File: config.mk
export PLATFORM = asap7
export DESIGN_NAME = regfile_operand_stage
export DESIGN_NICKNAME = d
export VERILOG_FILES = /design/src/rtl/regfile_operand_stage.sv
export SDC_FILE = /design/constraint.sdc
export NUM_CORES = 2
export LEC_CHECK = 0
export ABC_AREA = 1
export ABC_CLOCK_PERIOD_IN_PS = 700
export BUFFER_PORTS_ARGS = -buffer_cell BUFx2_ASAP7_75t_R
export CORE_UTILIZATION = 62
export CORNER = WC
export CTS_BUF_LIST = BUFx8_ASAP7_75t_R
export CTS_CLUSTER_DIAMETER = 20
export CTS_CLUSTER_SIZE = 16
export DETAILED_ROUTE_END_ITERATION = 7
export HOLD_SLACK_MARGIN = 15.0
export PLACE_DENSITY = 0.81
export SLEW_MARGIN = 0
export SYNTH_ARGS = -nofsm -noshare
export SYNTH_HDL_FRONTEND = slang
export SYNTH_SLANG_ARGS = --single-unit
File: constraint.sdc
# times in ps, capacitances in fF
create_clock -name clk -period 700 [get_ports clk]
set_input_delay 35 -clock clk [delete_from_list [all_inputs] [get_ports clk]]
set_output_delay 35 -clock clk [all_outputs]
set_load 10 [all_outputs]
File: src/rtl/regfile_operand_stage.sv
// regfile_operand_stage
//   32-entry register file (r0 hardwired to zero) with a registered operand
//   latch feeding the ALU A/B inputs. One read request and one write-back are
//   accepted every cycle.
//
//   Optional build macro: REGFILE_BYPASS_EN
//     defined   - same-edge read of the register being written returns wr_data
//     undefined - same-edge read returns the pre-write contents
//
// Ports
//   clk       in   clock, all state updates on rising edge
//   rst       in   synchronous active-high reset (clears registers and outputs)
//   rd_en     in   launch an operand read this cycle
//   rs_addr   in   source register for operand A
//   rt_addr   in   source register for operand B
//   A_out     out  registered operand A
//   B_out     out  registered operand B
//   rd_valid  out  A_out/B_out loaded by the previous cycle's rd_en
//   we        in   write enable
//   wr_addr   in   destination register (writes to 0 are discarded)
//   wr_data   in   write-back data
module regfile_operand_stage #(
  parameter int DATA_W = 32,
  parameter int ADDR_W = 5
) (
  input  logic              clk,
  input  logic              rst,
  input  logic              rd_en,
  input  logic [ADDR_W-1:0] rs_addr,
  input  logic [ADDR_W-1:0] rt_addr,
  output logic [DATA_W-1:0] A_out,
  output logic [DATA_W-1:0] B_out,
  output logic              rd_valid,
  input  logic              we,
  input  logic [ADDR_W-1:0] wr_addr,
  input  logic [DATA_W-1:0] wr_data
);

  localparam int unsigned DEPTH = 1 << ADDR_W;

  logic [DATA_W-1:0] regs [DEPTH];
  logic [DATA_W-1:0] a_next;
  logic [DATA_W-1:0] b_next;
  logic              wr_ok;

  assign wr_ok = we && (wr_addr != '0);

  // Operand selection; the r0 check makes zero reads independent of storage.
  always_comb begin
    a_next = (rs_addr == '0) ? '0 : regs[rs_addr];
    b_next = (rt_addr == '0) ? '0 : regs[rt_addr];
`ifdef REGFILE_BYPASS_EN
    // Write-first forwarding; wr_ok already excludes address 0.
    if (wr_ok && (wr_addr == rs_addr)) a_next = wr_data;
    if (wr_ok && (wr_addr == rt_addr)) b_next = wr_data;
`endif
  end

  always_ff @(posedge clk) begin
    if (rst) begin
      regs     <= '{default: '0};
      A_out    <= '0;
      B_out    <= '0;
      rd_valid <= 1'b0;
    end else begin
      if (wr_ok) regs[wr_addr] <= wr_data;
      rd_valid <= rd_en;
      if (rd_en) begin
        A_out <= a_next;
        B_out <= b_next;
      end
    end
  end

endmodule

==> flow_summary.yaml <==
sta:
  hold_violations: 0
  tightest_slew_ps: 307.8
  finalCritPeriodShare_pct: 66.18
  clock_skew_ps: 14.93
  rsz0062_at_grt: "false"
  finalCriticalPeriod_ps: 463.3
  tns_ps: 0
  timing.fmax_mhz: 2159
  finalMaxSlewViolations: 0
  setup_viol: 0
  timing.slew.headroom_pct: 3.799
worst_setup_path:
  crit_slowest_cell: "BUFx3"
  end_kind: "flop"
  cp-start-kind: "input port"
  r2r_start: "regs[937]"
  cp.arrival_ps: 607
  startpoint: "rs_addr[0]"
  worst_path_largest_cell_delay_ps: 93
  setup.worst_path.class: "in2reg"
  path_cells: "BUFx8 > INVx4 > BUFx6f > BUFx3 > NOR2x1 > OAI21x1 > AOI21x1 > OAI21x1 > AOI21x1 > OAI21x1 > AOI21x1 > BUFx2"
  r2r_slack_ps: 323
  path_max_fanout: 42
  critPathRequiredTime_ps: 844
detailed_routing:
  drt-initial-drc-count: 1947
  drt-m2-wl_mm: 8.593
  m3WireLength_mm: 13.14
  drtPass1Iterations: 5
  wirelength_mm: 27.81
  ant_nets: 0
  wire_per_inst_um: 3.264
  vias_per_cell: 9.031
  drc: 0
  dr_wl_m4_mm: 5.379
  dr_total_vias: 76947
logic_synthesis:
  synth_area_per_cell_um2: 0.1152
  yosysSeqAreaShare_pct: 28.57
  syn-cell-area_um2: 1079
  synthDistinctLibCells: 26
  ys_warn_count: 1
  synthesis.nets: 9415
  synthCells: 9364
  synth.largest_area_cell: "DFFHQNx1"
  synth_top_area_share_pct: 28.57
  ys_ff_latch: 1057
  synthTopCellsByArea: "DFFHQNx1 (29%), NAND2x1 (14%), AOI21x1 (11%), OA211x2 (10%), OAI21x1 (10%)"
power_and_ir_drop:
  power_leakage_nw: 12570
  p_switching_mw: 0.8175
  swShare_pct: 30.14
  intPower_mw: 1.882
  p_clk_share_pct: 28.1
  peakVddDrop_mv: 1.558
  powerDensity_nw_per_um2: 2688
  seqPwrFrac_pct: 53.8
  combPwrFrac_pct: 18.1
floorplanning:
  io_pins: 116
  die_h_um: 43.71
  dieArea_um2: 1911
  row_count: 154
  start_util_pct: 62.31
  core_um2: 1731
  die_x_um: 43.71
layout:
  final_cell_mix: "NAND2x1 (1731), DFFHQNx1 (1057), AOI21x1 (1022)"
  stdcell_count: 8520
  finalInstanceArea_um2: 1009
  layout-drive-gt1-share_pct: 20.11
  regArea_um2: 308.2
  layout_commonest_cell: "NAND2x1"
  layout.nets: 8178
  antennaDiodeCount: 0
  fillers: 8632
  area_delta_synth_final_pct: -6.478
  multi_input_area_um2: 600.6
worst_hold_path:
  hp-class: "in2reg"
  hp-start: "wr_data[4]"
global_routing:
  gr-total-overflow: 0
  grt_max_degree: 112
  grt_pass1_vias: 66383
  grt.total_usage_pct: 17.06
  grt_pass1_wl_mm: 40.40
clock_tree:
  cts_buffers: 76
  numClockSinks: 1057
  clockBufferDepth: 3
  insertion_delay_ps: 153
  cts_root_buf: "BUFx8"
  cts_tree: "built"
  cts.clk_slew.worst_paths_ps: 31
  htreeDepth: 3
placed_design:
  hpwl_mm: 17.38
  placedCellCount: 8344
  dpl_cell_area_um2: 987.5
  port_buffers: 115
  routabilityCongestion: 0.5925
run_status:
  status: "complete, no violations"
job:
  drv_cap: 0
## cell usage after synthesis (all sizes together)
| cell type | instances |
|---|---|
| BUF | 1770 |
| OA21 | 71 |
| NAND2 | 1750 |
| AND4 | 5 |
| AND3 | 48 |
| AOI21 | 1022 |
| NOR3 | 20 |
| AOI22 | 19 |
| INV | 714 |
| OAI21 | 960 |
| DFFHQN | 1057 |
| NOR2 | 819 |
| OA211 | 960 |
| AO21 | 127 |
| AND2 | 22 |
## per-layer routing
metal / vias up / part of all wire (%) / GRT usage, %
M7: - / 0.050 / 0.07520
M6: 4 / 0.12 / 0.1545
M5: 22 / 2.3 / 2.474
M4: 589 / 19 / 6.602
M3: 7278 / 47 / 33.98
M2: 41700 / 31 / 40.20
M1: 27354 / - / -
## power groups by stage
stage                     clock (mW)  sequential, mW  combinational [mW]
after detailed placement           0            1.51               0.472
after global routing           0.795            1.46               0.505
after floorplan                    0            1.51               0.421
after CTS                      0.753            1.46               0.482
after global placement             0            1.51               0.469
final                          0.763            1.46               0.491
## cell type report
| cell class | instances | share of cell area [%] |
|---|---|---|
| Inverter | 714 | 3.149 |
| Sequential cell | 1057 | 30.55 |
| Timing Repair Buffer | 455 | 4.207 |
| Clock inverter | 6 | 0.07371 |
| Multi-Input combinational cell | 5823 | 59.53 |
| Clock buffer | 79 | 1.370 |
| Tap cell | 386 | 1.116 |
## metrics by stage
stage	hold slack, ps	setup slack [ps]	util (%)	total power [mW]
global placement	97.15	136.9	57.05	1.980
CTS	16.34	268.9	58.27	2.694
detailed placement	98.01	129.0	57.05	1.984
finish	28.39	236.7	58.27	2.712
floorplan	76.45	329.2	-	1.930
global route	17.26	238.5	58.27	2.759
## cell families (layout without fill, tap and decap cells)
logic type | after synthesis | count (layout) | share of synthesized area (%)
AO/OA/AOI/OAI | 3159 | 3159 | 33.77
buffers and inverters | 2484 | 1254 | 15.75
flip-flops | 1057 | 1057 | 28.57
AND/OR/NAND/NOR | 2664 | 2664 | 21.90
## registers in the layout, summed over array words and instances (netlist names)
register  flops
regs        992
A_out        32
B_out        32
rd_valid      1
## worst max-delay path, delay by kind of cell
kind | cells | cell delay [ps]
compound gates | 6 | 144
buf+inv | 5 | 337
simple gates | 1 | 36
## final timing paths
path / end / depth (start not counted)
setup reg to reg: A_out[9] / 9
setup / recovery: A_out[4] / 12
hold / removal: regs[324] / 4
hold reg to reg: A_out[31] / 3
## timing repair
action / in CTS / in global routing
endpoints found under the hold margin: 599 / 0
hold buffers: 91 / 0
setup buffers: 0 / 0
setup endpoints to repair: 0 / 0
Note: power is estimated with default switching activity, not from simulation.
